[src/rtl/instr_encoder_loader_pkg.sv]
// Shared encoding constants for the program loader: request op codes, MIPS opcodes/functs,
// FSM state type and small word-packing helpers.
package instr_encoder_loader_pkg;

    typedef enum logic [1:0] {
        ST_IDLE = 2'd0,
        ST_RUN  = 2'd1,
        ST_FULL = 2'd2
    } state_t;

    // Symbolic request codes carried on in_op; codes 11..15 are illegal.
    localparam logic [3:0] OP_ADDU    = 4'd0;
    localparam logic [3:0] OP_SUBU    = 4'd1;
    localparam logic [3:0] OP_JR      = 4'd2;
    localparam logic [3:0] OP_SYSCALL = 4'd3;
    localparam logic [3:0] OP_ORI     = 4'd4;
    localparam logic [3:0] OP_LW      = 4'd5;
    localparam logic [3:0] OP_SW      = 4'd6;
    localparam logic [3:0] OP_BEQ     = 4'd7;
    localparam logic [3:0] OP_LUI     = 4'd8;
    localparam logic [3:0] OP_JAL     = 4'd9;
    localparam logic [3:0] OP_J       = 4'd10;

    localparam logic [5:0] OPC_RTYPE = 6'h00;
    localparam logic [5:0] OPC_J     = 6'h02;
    localparam logic [5:0] OPC_JAL   = 6'h03;
    localparam logic [5:0] OPC_BEQ   = 6'h04;
    localparam logic [5:0] OPC_ORI   = 6'h0D;
    localparam logic [5:0] OPC_LUI   = 6'h0F;
    localparam logic [5:0] OPC_LW    = 6'h23;
    localparam logic [5:0] OPC_SW    = 6'h2B;

    localparam logic [5:0] FN_JR      = 6'h08;
    localparam logic [5:0] FN_SYSCALL = 6'h0C;
    localparam logic [5:0] FN_ADDU    = 6'h21;
    localparam logic [5:0] FN_SUBU    = 6'h23;

    function automatic logic [31:0] enc_r(input logic [4:0] rs, input logic [4:0] rt,
                                          input logic [4:0] rd, input logic [5:0] fn);
        return {OPC_RTYPE, rs, rt, rd, 5'd0, fn};
    endfunction

    function automatic logic [31:0] enc_i(input logic [5:0] opc, input logic [4:0] rs,
                                          input logic [4:0] rt, input logic [15:0] imm);
        return {opc, rs, rt, imm};
    endfunction

    function automatic logic [31:0] enc_j(input logic [5:0] opc, input logic [25:0] target);
        return {opc, target};
    endfunction

endpackage

[src/rtl/instr_encoder_loader_if.sv]
// Request and instruction-memory write bundle for the program loader.
// Request side: a word moves when in_valid && in_ready on a rising edge; the requester holds
// its fields stable until then. Write side: imem_we/addr/wdata hold until imem_ready is seen.
interface instr_encoder_loader_if #(
    parameter int ADDR_W = 10
);
    logic              in_valid;
    logic              in_ready;
    logic [3:0]        in_op;
    logic [4:0]        in_rs;
    logic [4:0]        in_rt;
    logic [4:0]        in_rd;
    logic [15:0]       in_imm;
    logic [25:0]       in_target;
    logic              imem_we;
    logic              imem_ready;
    logic [ADDR_W-1:0] imem_addr;
    logic [31:0]       imem_wdata;

    modport slave (
        input  in_valid, in_op, in_rs, in_rt, in_rd, in_imm, in_target, imem_ready,
        output in_ready, imem_we, imem_addr, imem_wdata
    );

    modport master (
        output in_valid, in_op, in_rs, in_rt, in_rd, in_imm, in_target, imem_ready,
        input  in_ready, imem_we, imem_addr, imem_wdata
    );
endinterface

[src/rtl/instr_encoder_loader_field_pack.sv]
// Combinational field packer: turns a symbolic request into a 32-bit MIPS word plus a legal flag.
module instr_encoder_loader_field_pack
    import instr_encoder_loader_pkg::*;
(
    input  logic [3:0]  op,
    input  logic [4:0]  rs,
    input  logic [4:0]  rt,
    input  logic [4:0]  rd,
    input  logic [15:0] imm,
    input  logic [25:0] target,
    output logic [31:0] word,
    output logic        legal
);

    // Fields an op does not use are simply never routed, which masks them to zero.
    always_comb begin
        word  = 32'd0;
        legal = 1'b1;
        case (op)
            OP_ADDU:    word = enc_r(rs, rt, rd, FN_ADDU);
            OP_SUBU:    word = enc_r(rs, rt, rd, FN_SUBU);
            OP_JR:      word = enc_r(rs, 5'd0, 5'd0, FN_JR);
            OP_SYSCALL: word = enc_r(5'd0, 5'd0, 5'd0, FN_SYSCALL);
            OP_ORI:     word = enc_i(OPC_ORI, rs, rt, imm);
            OP_LW:      word = enc_i(OPC_LW, rs, rt, imm);
            OP_SW:      word = enc_i(OPC_SW, rs, rt, imm);
            OP_BEQ:     word = enc_i(OPC_BEQ, rs, rt, imm);
            OP_LUI:     word = enc_i(OPC_LUI, 5'd0, rt, imm);
            OP_JAL:     word = enc_j(OPC_JAL, target);
            OP_J:       word = enc_j(OPC_J, target);
            default:    legal = 1'b0;
        endcase
    end

endmodule

[src/rtl/instr_encoder_loader.sv]
// Program loader: accepts symbolic requests, encodes them, and writes them to consecutive
// imem word addresses starting at 0 after each start pulse.
module instr_encoder_loader
    import instr_encoder_loader_pkg::*;
#(
    parameter int DEPTH  = 1024,
    parameter int ADDR_W = 10
) (
    input  logic                   clk,
    input  logic                   rst_n,
    input  logic                   start,
    instr_encoder_loader_if.slave  bus,
    output logic                   done,
    output logic                   err,
    output logic [ADDR_W:0]        count,
    output state_t                 state_dbg
);

    localparam logic [ADDR_W-1:0] LAST_ADDR = ADDR_W'(DEPTH - 1);

    state_t            state;
    logic [ADDR_W-1:0] ptr;
    logic [31:0]       word;
    logic              legal;
    logic              accept;
    logic              write_done;
    logic              start_ok;

    instr_encoder_loader_field_pack u_pack (
        .op     (bus.in_op),
        .rs     (bus.in_rs),
        .rt     (bus.in_rt),
        .rd     (bus.in_rd),
        .imm    (bus.in_imm),
        .target (bus.in_target),
        .word   (word),
        .legal  (legal)
    );

    // A new request may enter whenever the output register is empty or emptying this cycle.
    assign bus.in_ready = (state == ST_RUN) && (!bus.imem_we || bus.imem_ready);
    assign accept       = bus.in_valid && bus.in_ready;
    assign write_done   = bus.imem_we && bus.imem_ready;
    assign start_ok     = start && (state != ST_RUN);
    assign state_dbg    = state;

    always_ff @(posedge clk or negedge rst_n) begin
        if (!rst_n) begin
            state          <= ST_IDLE;
            done           <= 1'b0;
            err            <= 1'b0;
            ptr            <= '0;
            count          <= '0;
            bus.imem_we    <= 1'b0;
            bus.imem_addr  <= '0;
            bus.imem_wdata <= 32'd0;
        end else begin
            case (state)
                ST_IDLE, ST_FULL: begin
                    if (start) begin
                        state <= ST_RUN;
                        done  <= 1'b0;
                    end
                end
                ST_RUN: begin
                    // Only a legal word landing in the last slot closes the pass.
                    if (accept && legal && (ptr == LAST_ADDR)) begin
                        state <= ST_FULL;
                        done  <= 1'b1;
                    end
                end
                default: begin
                    state <= ST_IDLE;
                    done  <= 1'b0;
                end
            endcase

            if (start_ok) begin
                ptr <= '0;
                err <= 1'b0;
            end else if (accept) begin
                if (legal) ptr <= ptr + 1'b1;
                else       err <= 1'b1;
            end

            if (start_ok)        count <= '0;
            else if (write_done) count <= count + 1'b1;

            // A write still pending across a restart keeps its original address and data.
            if (accept && legal) begin
                bus.imem_we    <= 1'b1;
                bus.imem_addr  <= ptr;
                bus.imem_wdata <= word;
            end else if (write_done) begin
                bus.imem_we    <= 1'b0;
            end
        end
    end

endmodule

[src/flat_wrapper.sv]
// flat-port wrapper written by rule: the top's interface ports become plain ports
module instr_encoder_loader_flat import instr_encoder_loader_pkg::*;
#(
    parameter int DEPTH  = 1024,
    parameter int ADDR_W = 10
)
  (clk, rst_n, start, done, err, count, state_dbg, bus_in_valid, bus_in_op, bus_in_rs, bus_in_rt, bus_in_rd, bus_in_imm, bus_in_target, bus_imem_ready, bus_in_ready, bus_imem_we, bus_imem_addr, bus_imem_wdata);
  instr_encoder_loader_if #(.ADDR_W(ADDR_W)) bus_i ();
  input  logic clk;
  input  logic rst_n;
  input  logic start;
  output logic done;
  output logic err;
  output logic [ADDR_W:0] count;
  output state_t state_dbg;
  input wire logic [$bits(bus_i.in_valid)-1:0] bus_in_valid;
  input wire logic [$bits(bus_i.in_op)-1:0] bus_in_op;
  input wire logic [$bits(bus_i.in_rs)-1:0] bus_in_rs;
  input wire logic [$bits(bus_i.in_rt)-1:0] bus_in_rt;
  input wire logic [$bits(bus_i.in_rd)-1:0] bus_in_rd;
  input wire logic [$bits(bus_i.in_imm)-1:0] bus_in_imm;
  input wire logic [$bits(bus_i.in_target)-1:0] bus_in_target;
  input wire logic [$bits(bus_i.imem_ready)-1:0] bus_imem_ready;
  output wire logic [$bits(bus_i.in_ready)-1:0] bus_in_ready;
  output wire logic [$bits(bus_i.imem_we)-1:0] bus_imem_we;
  output wire logic [$bits(bus_i.imem_addr)-1:0] bus_imem_addr;
  output wire logic [$bits(bus_i.imem_wdata)-1:0] bus_imem_wdata;
  assign bus_i.in_valid = bus_in_valid;
  assign bus_i.in_op = bus_in_op;
  assign bus_i.in_rs = bus_in_rs;
  assign bus_i.in_rt = bus_in_rt;
  assign bus_i.in_rd = bus_in_rd;
  assign bus_i.in_imm = bus_in_imm;
  assign bus_i.in_target = bus_in_target;
  assign bus_i.imem_ready = bus_imem_ready;
  assign bus_in_ready = bus_i.in_ready;
  assign bus_imem_we = bus_i.imem_we;
  assign bus_imem_addr = bus_i.imem_addr;
  assign bus_imem_wdata = bus_i.imem_wdata;
  instr_encoder_loader #(.DEPTH(DEPTH), .ADDR_W(ADDR_W)) u_core (.clk(clk), .rst_n(rst_n), .start(start), .bus(bus_i), .done(done), .err(err), .count(count), .state_dbg(state_dbg));
endmodule
[config.mk]
export PLATFORM = ihp-sg13g2
export DESIGN_NAME = instr_encoder_loader_flat
export DESIGN_NICKNAME = d
export VERILOG_FILES = /design/src/rtl/instr_encoder_loader_pkg.sv /design/src/rtl/instr_encoder_loader_if.sv /design/src/rtl/instr_encoder_loader_field_pack.sv /design/src/rtl/instr_encoder_loader.sv /design/src/flat_wrapper.sv
export SDC_FILE = /design/constraint.sdc
export NUM_CORES = 1
export LEC_CHECK = 0
export BUFFER_PORTS_ARGS = -buffer_cell sg13g2_buf_2
export CORE_MARGIN = 20
export CORE_UTILIZATION = 47
export CTS_CLUSTER_SIZE = 6
export DETAILED_ROUTE_END_ITERATION = 7
export PLACE_DENSITY = 0.78
export RECOVER_POWER = 100
export SYNTH_ARGS = -nofsm -noshare
export SYNTH_HDL_FRONTEND = slang
export SYNTH_SLANG_ARGS = --single-unit
[constraint.sdc]
create_clock -name clk -period 1.1 [get_ports clk]
set_clock_uncertainty 0.05 [all_clocks]
set_input_delay 0.11 -clock clk [delete_from_list [all_inputs] [get_ports clk]]
set_output_delay 0.11 -clock clk [all_outputs]
set_load 0.01 [all_outputs]
==> results of run 1 <==
[path summary, 6_finish.rpt]
check                                                from                         to  slack [ns]  cells after the start
worst max-delay path                         bus_in_op[1]  u_core.bus.imem_wdata[11]       -0.01                      8
worst min-delay path                    bus_in_target[17]  u_core.bus.imem_wdata[17]       -0.01                      3
worst max register to register        u_core.state_dbg[0]  u_core.bus.imem_wdata[18]           0                      7
worst min register to register  u_core.bus.imem_wdata[16]  u_core.bus.imem_wdata[16]        0.24                      2
max in group asynchronous                           rst_n            u_core.count[4]        0.18                      4
min in group asynchronous                           rst_n  u_core.bus.imem_wdata[31]        0.28                      2
[per-layer routing]
layer / GRT usage (%) / routed length [um] / vias to the layer above
Metal2: 24.35 / 9089 / 1727
Metal3: 14.93 / 7647 / 217
Metal1: - / - / 1867
Metal5: 0 / 5 / -
Metal4: 1.316 / 1535 / 2
[power groups by stage]
stage | clock [mW] | sequential, mW | combinational [mW]
after global routing | 1.97 | 4.18 | 1.57
after floorplan | 0 | 4.23 | 0.564
after CTS | 1.85 | 4.14 | 1.42
after global placement | 0 | 4.16 | 1.27
after detailed placement | 0 | 4.17 | 1.31
final | 1.82 | 4.15 | 1.42
[timing repair]
action	CTS	global route
setup endpoints to repair	3	31
resized for setup	3	28
setup buffers	0	26
pin swaps	0	15
hold buffers	48	2
hold endpoints to repair	29	2
[cell usage in the layout (no fill, tap or decap), drive strengths merged, types with 3 or more instances in the layout]
| cell | n |
|---|---|
| or2 | 4 |
| nor3 | 8 |
| a22oi | 25 |
| nor2 | 26 |
| and3 | 5 |
| nor4 | 4 |
| nand4 | 7 |
| nand2 | 10 |
| xnor2 | 7 |
| a221oi | 10 |
| buf | 235 |
| nor2b | 11 |
| a21oi | 12 |
| inv | 34 |
| nand3 | 16 |
| and2 | 12 |
| xor2 | 3 |
| o21ai | 58 |
| dfrbpq | 66 |
| mux2 | 20 |
| dlygate4sd3 | 45 |
| nand2b | 4 |
[state kept, by name (all words and copies together) (netlist names)]
signal                 cells
u_core.bus.imem_addr      10
u_core.err                 1
u_core.bus.imem_wdata     31
u_core.count              11
u_core.bus.imem_we         1
u_core.state_dbg           2
u_core.ptr                10
[logic make-up after synthesis]
logic type                count (synthesis)  synth area share [%]
muxes                                    20                 5.776
other                                     1                0.1155
AOI/OAI and AO/OA                       107                 17.23
xor gates and xnor gates                 10                 2.310
DFF                                      66                 51.47
and+or+nand+nor                         111                 16.35
buffers and inverters                    46                 6.758
[area by class of cell]
class	count	area [sq um]
Multi-Input combinational cell	248	2664
Clock buffer	17	391.9
Clock inverter	14	76.20
Tie cell	1	7.258
Timing Repair Buffer	264	2698
Inverter	20	108.9
Fill cell	557	3444
Sequential cell	66	3239
[worst register-to-register path, stage by stage, from the launching register on]
cell	delay, ns
dfrbpq_2	0.18
nor2b_2	0.13
nand3_1	0.10
buf_2	0.10
buf_8	0.09
buf_2	0.08
o21ai_1	0.14
o21ai_1	0.09
[per-stage QoR]
| stage | hold WS [ns] | setup TNS [ns] | setup slack [ns] |
|---|---|---|---|
| floorplan | 0.1570 | -0.1574 | -0.02246 |
| global placement | 0.2302 | 0 | 0.03334 |
| detailed placement | 0.2346 | -0.1087 | -0.05698 |
| CTS | 0.001624 | -0.01888 | -0.01888 |
| global route | 0.004346 | -0.6902 | -0.06876 |
| finish | -0.01199 | -0.01690 | -0.009822 |
==> results.tsv, run 1 <==
metric	value	unit
post-route-period-util	100.9	%
antenna_left	0	
clk_path_buf_depth	2	
placementRows	29	
synth_common_cells	66 x dfrbpq_1, 58 x o21ai_1, 25 x a22oi_1, 25 x nor2_1	
tightest_slew	0.2260	ns
cap_violations	0	
synth_cell_type_count	36	
cp.arrival	1.27	ns
synth_nets	427	
worst_ep_required_time	1.26	ns
seq_power_share	56.1	%
cts_root_buf	buf_4	
nNetsFinal	684	
grt_max_degree	17	
seq_area_frac_synth	51.47	%
core_area	12630	sq um
p_leak	292.4	nW
start_util	49.76	%
internal-power	5.745	mW
hold_path_class	in -> reg	
globalRoute.totalOverflow	0	
yosysWarnings	1	
crit_chain	buf_2 -> buf_1 -> nor3_2 -> buf_2 -> and2_1 -> a221oi_1 -> dlygate4sd3_1 -> o21ai_1	
netlist_area	6283	sq um
taps	0	
htree_levels	4	
dp_cells	528	
power_density	804.5	nW/um^2
clock_latency	0.33	ns
io_pins	125	
p_sw	1.644	mW
utilization	72.73	%
switching_share	22.25	%
yosysTopAreaCell	dfrbpq_1	
drv_fanout	1	
final_cell_area	9184	sq um
path_buf_inv	4	
dp_hpwl	12230	um
drive_gt1_share	20.79	%
synth_ff_type	dfrbpq_1	
drt-initial-drc-count	354	
finalWirelength	18280	um
gr-usage-all-layers	9.827	%
place_congestion	0.6315	
rsz0062_at_grt	yes	
die-area	24220	sq um
whs	-0.01199	ns
diodes	0	
critPathKind	in -> reg	
ys_seq_elements	66	
end_kind	flip-flop	
drc	0	
p_comb_share	19.2	%
portBuffers	123	
period_needed	1.110	ns
yosysMostFrequentCell	dfrbpq_1	
final_hold_viol_count	1	
placed_cell_area	7728	sq um
cts_tree	done	
violations	negative hold slack, max-fanout violations, negative setup slack	
antenna_found_initial	0	
cp_max_fo	7	
syn_avg_cell_area	17.41	sq um
drt-wirelength-per-cell	29.01	um
power	7.388	mW
synthTopCellsByArea	dfrbpq_1 51%, o21ai_1 8.4%, mux2_1 5.8%	
clkSlewWorstSetupHoldPaths	0.03	ns
pwr-share-clk	24.6	%
cts.sinks	66	
final_cells	630	
synthCells	361	
area_growth	46.17	%
vias	3813	
numCtsBuffers	17	
cp_common_cell	buf_2	
setup_ws	-0.009822	ns
first_pass_iters	4	
fmax	901.0	MHz
crit_path_start_kind	primary input	
die_h	155.6	um
die_w	155.6	um
slowest_stage	dlygate4sd3_1	
grt_pass1_vias	3681	
grt_pass1_wl	25970	um
critPathMaxStageDelay	0.40	ns
slew_headroom	90.99	%
finalSetupViolCount	3	
outcome	complete, but fails checks	
viasPerCell	6.052	
critical_path.top_delay_family	buffers and inverters	
netlist.area_leader.share	51.47	%
ir_drop	0.01423	V
drv_slew	0	
(Power assumes the default switching activity.)
==> run 2: changes to the inputs <==
--- a/config.mk
+++ b/config.mk
@@ -6,11 +6,13 @@
 export NUM_CORES = 1
 export LEC_CHECK = 0
 export BUFFER_PORTS_ARGS = -buffer_cell sg13g2_buf_2
+export CELL_PAD_IN_SITES_DETAIL_PLACEMENT = 1
+export CELL_PAD_IN_SITES_GLOBAL_PLACEMENT = 2
 export CORE_MARGIN = 20
-export CORE_UTILIZATION = 47
+export CORE_UTILIZATION = 30
 export CTS_CLUSTER_SIZE = 6
 export DETAILED_ROUTE_END_ITERATION = 7
-export PLACE_DENSITY = 0.78
+export PLACE_DENSITY_LB_ADDON = 0.1
 export RECOVER_POWER = 100
 export SYNTH_ARGS = -nofsm -noshare
 export SYNTH_HDL_FRONTEND = slang
==> results.tsv, run 2 (same netlist as run 1, synthesis figures left out) <==
metric	value	unit
viasPerCell	5.631	
place_congestion	0.5867	
area_growth	45.94	%
gr-usage-all-layers	7.086	%
largest_reg_flops	31	
tightest_slew	0.2426	ns
worst_ep_required_time	1.22	ns
end_kind	flip-flop	
cts.sinks	66	
die_w	184.7	um
first_pass_iters	4	
cap_violations	0	
clkSlewWorstSetupHoldPaths	0.03	ns
mostFrequentLayoutCells	120 x buf_1, 78 x buf_2, 65 x dfrbpq_1, 58 x o21ai_1, 34 x inv_1	
portBuffers	123	
period_needed	1.103	ns
antenna_left	0	
finalWirelength	17870	um
grt_pass1_wl	26730	um
utilization	45.38	%
drt-initial-drc-count	125	
slew_headroom	90.32	%
cp.arrival	1.22	ns
die_h	184.7	um
outcome	complete, but fails checks	
fmax	906.3	MHz
drv_slew	0	
final_common_cell	buf_1	
drive_gt1_share	21.42	%
globalRoute.totalOverflow	0	
cts_root_buf	buf_8	
clock_latency	0.29	ns
biggestRegsByFlops	u_core.bus.imem_wdata: 31 flops, u_core.count: 11 flops	
internal-power	6.803	mW
seq_power_share	47.5	%
io_pins	125	
vias	3418	
hold_path_class	in -> reg	
rsz0062_at_grt	yes	
grt_pass1_vias	3802	
die-area	34120	sq um
clk_path_buf_depth	2	
antenna_found_initial	0	
finalSetupViolCount	1	
violations	max-fanout violations, negative setup slack	
p_sw	1.842	mW
critPathKind	reg -> reg	
diodes	0	
p_comb_share	16.3	%
crit_start	u_core.state_dbg[0]	
taps	0	
power_density	942.8	nW/um^2
drc	0	
pwr-share-clk	36.2	%
start_util	31.09	%
nNetsFinal	661	
drv_fanout	1	
dp_slack	-0.07471	ns
top_register	u_core.bus.imem_wdata	
htree_levels	4	
cp_max_fo	6	
drt-wirelength-per-cell	29.43	um
setup_ws	-0.003343	ns
final_hold_viol_count	0	
placementRows	37	
grt_max_degree	17	
core_area	20210	sq um
p_leak	697.3	nW
reg2reg_from	u_core.state_dbg[0]	
dp_hpwl	14250	um
ir_drop	0.01209	V
hp-start	bus_in_target[18]	
numCtsBuffers	17	
crit_path_start_kind	flip-flop	
cts_tree	done	
switching_share	21.30	%
post-route-period-util	100.3	%
==> run 2: cell count changes in the layout (fill, tap and decap cells not counted), moves of 2 or more <==
| cell | delta |
|---|---|
| dlygate4sd3_1 | -23 |
| nor3_2 | -2 |
| nor4_2 | +2 |
| dfrbpq_2 | -2 |
| buf_2 | -2 |
| dfrbpq_1 | +2 |
| buf_16 | +16 |
| buf_4 | +2 |
| nor3_1 | +2 |
| buf_8 | -16 |
| nor4_1 | -2 |
==> run 2: metrics by stage <==
stage | power (mW) | area [sq um] | TNS (ns) | cells | hold slack (ns)
final | 8.645 | 9170 | -0.003343 | 607 | 0.008681
after global routing | 9.050 | 9170 | -2.122 | 607 | 0.006053
after CTS | 8.834 | 9223 | -0.7285 | 603 | 0.0009266
after detailed placement | 5.582 | 7929 | -1.350 | 546 | 0.2376
after global placement | 5.546 | 7922 | -0.2324 | 545 | 0.2317
after floorplan | 4.792 | 6285 | -0.1574 | 361 | 0.1570
==> run 2: power by group through the flow <==
stage               logic [mW]  registers, mW  clock network [mW]
finish                    1.41           4.10                3.13
detailed placement        1.43           4.15                   0
global placement          1.41           4.13                   0
CTS                       1.51           4.12                3.20
floorplan                0.564           4.23                   0
global route              1.59           4.16                3.30
==> run 2: worst paths after layout <==
kind | end | cells after the start | slack [ns]
min | u_core.bus.imem_wdata[18] | 3 | 0.009
max in group asynchronous | u_core.ptr[0] | 4 | 0.09
min reg2reg | u_core.bus.imem_wdata[10] | 2 | 0.24
min in group asynchronous | u_core.bus.imem_wdata[2] | 1 | 0.13
max | u_core.bus.imem_addr[8] | 6 | -0.003
max reg2reg | u_core.bus.imem_addr[8] | 6 | -0.003
==> run 2: repair_timing <==
action,4_1_cts,5_1_grt
resized for setup,16,9
hold buffers,22,0
pin swaps,9,9
setup endpoints to repair,51,55
cloned,0,0
hold endpoints to repair,14,0
setup buffers,5,4
==> run 2: worst max-delay path: stages (launching register included) <==
cell and delay [ns]:
dfrbpq_2 0.18, nor2b_2 0.15, and3_2 0.19, nand2_2 0.06, buf_4 0.11, buf_4 0.10, mux2_1 0.13
==> run 2: cell type report <==
| class | instances | area (sq um) |
|---|---|---|
| Clock buffer | 17 | 749.3 |
| Clock inverter | 14 | 76.20 |
| Fill cell | 1427 | 11040 |
| Inverter | 20 | 108.9 |
| Multi-Input combinational cell | 248 | 2669 |
| Sequential cell | 66 | 3235 |
| Tie cell | 1 | 7.258 |
| Timing Repair Buffer | 241 | 2324 |
==> run 2: metal layers <==
layer	routed length, um	part of all wire [%]	GRT usage, %
Metal5	0	0	0
Metal4	320	1.8	0.1461
Metal3	8296	46	11.80
Metal2	9248	52	16.99
==> run 3: changes to the inputs <==
--- a/config.mk
+++ b/config.mk
@@ -14,6 +14,7 @@
 export DETAILED_ROUTE_END_ITERATION = 7
 export PLACE_DENSITY_LB_ADDON = 0.1
 export RECOVER_POWER = 100
+export SETUP_SLACK_MARGIN = 0.02
 export SYNTH_ARGS = -nofsm -noshare
 export SYNTH_HDL_FRONTEND = slang
 export SYNTH_SLANG_ARGS = --single-unit
==> results.tsv, run 3 (same netlist as run 1, synthesis figures left out) <==
metric	value	unit
hp-start	bus_in_target[4]	
reg2reg_slack	-0.001	ns
cap_violations	0	
drt-wirelength-per-cell	29.97	um
p_leak	702.8	nW
portBuffers	123	
drt-initial-drc-count	81	
numCtsBuffers	17	
io_pins	125	
place_congestion	0.5650	
rsz0062_at_grt	yes	
viasPerCell	5.651	
htree_levels	4	
final_hold_viol_count	0	
internal-power	6.846	mW
drv_slew	0	
p_comb_share	16.8	%
grt_pass1_wl	26950	um
wl_metal4	46	um
cts.sinks	66	
power_density	937.9	nW/um^2
largest_reg_flops	31	
area_growth	47.50	%
top_register	u_core.bus.imem_wdata	
crit_start	u_core.state_dbg[0]	
antenna_left	0	
whs_endpoint	u_core.bus.imem_wdata[4]	
dp_hpwl	14180	um
core_area	20210	sq um
die-area	34120	sq um
gr-usage-all-layers	7.176	%
tightest_slew	0.2843	ns
timing.rr.end	u_core.ptr[2]	
cts_tree	done	
critical_path.top_delay_family	simple AND/OR/NAND/NOR gates	
finalSetupViolCount	1	
crit_path_start_kind	flip-flop	
wl_metal3	8101	um
grt_pass1_vias	3772	
clk_path_buf_depth	2	
pwr-share-clk	35.8	%
cp.arrival	1.23	ns
post-route-period-util	100.1	%
cp_max_fo	6	
switching_share	21.23	%
fin_setup_tns	-0.001014	ns
diodes	0	
period_needed	1.101	ns
rr_worst_depth	5	
setup_ws	-0.001014	ns
biggestRegsByFlops	u_core.bus.imem_wdata: 31 flops, u_core.count: 11 flops	
start_util	31.09	%
path_depth	5	
vias	3402	
hold_path_class	in -> reg	
reg2reg_from	u_core.state_dbg[0]	
grt_max_degree	17	
taps	0	
placementRows	37	
mostFrequentLayoutCells	114 x buf_1, 84 x buf_2, 64 x dfrbpq_1, 58 x o21ai_1, 34 x inv_1	
antenna_found_initial	0	
p_sw	1.846	mW
clock_latency	0.30	ns
die_w	184.7	um
fmax	908.3	MHz
clkSlewWorstSetupHoldPaths	0.03	ns
drc	0	
wl_metal2	9891	um
cts_root_buf	buf_8	
globalRoute.totalOverflow	0	
worst_ep_required_time	1.23	ns
nNetsFinal	656	
drv_fanout	1	
placed_cell_area	7884	sq um
violations	max-fanout violations, negative setup slack	
crit_chain	nor2b_2 -> and3_1 -> buf_2 -> nand4_1 -> mux2_1	
ir_drop	0.008215	V
finalWirelength	18040	um
seq_power_share	47.3	%
critPathMaxStageDelay	0.18	ns
hold_path_depth	3	
dp_slack	-0.1024	ns
outcome	complete, but fails checks	
drive_gt1_share	23.09	%
die_h	184.7	um
final_common_cell	buf_1	
critPathKind	reg -> reg	
path_buf_inv	1	
end_kind	flip-flop	
first_pass_iters	4	
slowest_stage	dfrbpq_2	
power	8.693	mW
utilization	45.87	%
final_cell_area	9268	sq um
slew_headroom	88.66	%
==> run 3: metal layers <==
metal	GRT usage, %	share of wire [%]
Metal5	0	0
Metal4	0	0.26
Metal3	11.40	45
Metal2	18.07	55
==> run 3: area by class of cell <==
cell class | count | area [sq um]
tie cells | 1 | 7.258
clock inverters | 14 | 76.20
multi-input cells | 248 | 2665
fillers | 1393 | 10940
flip-flops and latches | 66 | 3237
repair buffers | 236 | 2424
inverters | 20 | 108.9
clock buffers | 17 | 749.3
==> run 3: power groups by stage <==
stage | combinational, mW | sequential [mW] | clock (mW)
after floorplan | 0.565 | 4.23 | 0
after global placement | 1.40 | 4.15 | 0
after detailed placement | 1.43 | 4.15 | 0
after CTS | 1.49 | 4.13 | 3.17
after global routing | 1.64 | 4.16 | 3.28
final | 1.46 | 4.11 | 3.11
==> run 3: worst max-delay path by stage <==
stage                          endpoint  slack (ns)
2_1_floorplan   u_core.bus.imem_addr[6]       -0.02
3_3_place_gp              u_core.ptr[8]       -0.04
3_5_place_dp   u_core.bus.imem_wdata[8]       -0.10
4_1_cts                    bus_in_ready       0.004
5_1_grt        u_core.bus.imem_wdata[3]       -0.08
6_report                  u_core.ptr[2]      -0.001
==> run 3: per-stage QoR <==
step	cells	hold WS, ns
floorplan	361	0.1570
global placement	542	0.2285
detailed placement	542	0.2293
CTS	594	0.001567
global route	602	0.01155
finish	602	0.01255
==> run 3: worst register-to-register path, stage by stage, from the launching register on <==
cell and delay (ns):
dfrbpq_2 0.18, nor2b_2 0.13, and3_1 0.16, buf_2 0.13, nand4_1 0.16, mux2_1 0.17
==> run 3: what timing repair did <==
item	4_1_cts	5_1_grt
gates resized for setup	3	37
setup endpoints to repair	46	60
hold buffers	18	0
setup buffers	3	8
pin swaps	4	21
gates cloned	0	0
endpoints found under the hold margin	13	0
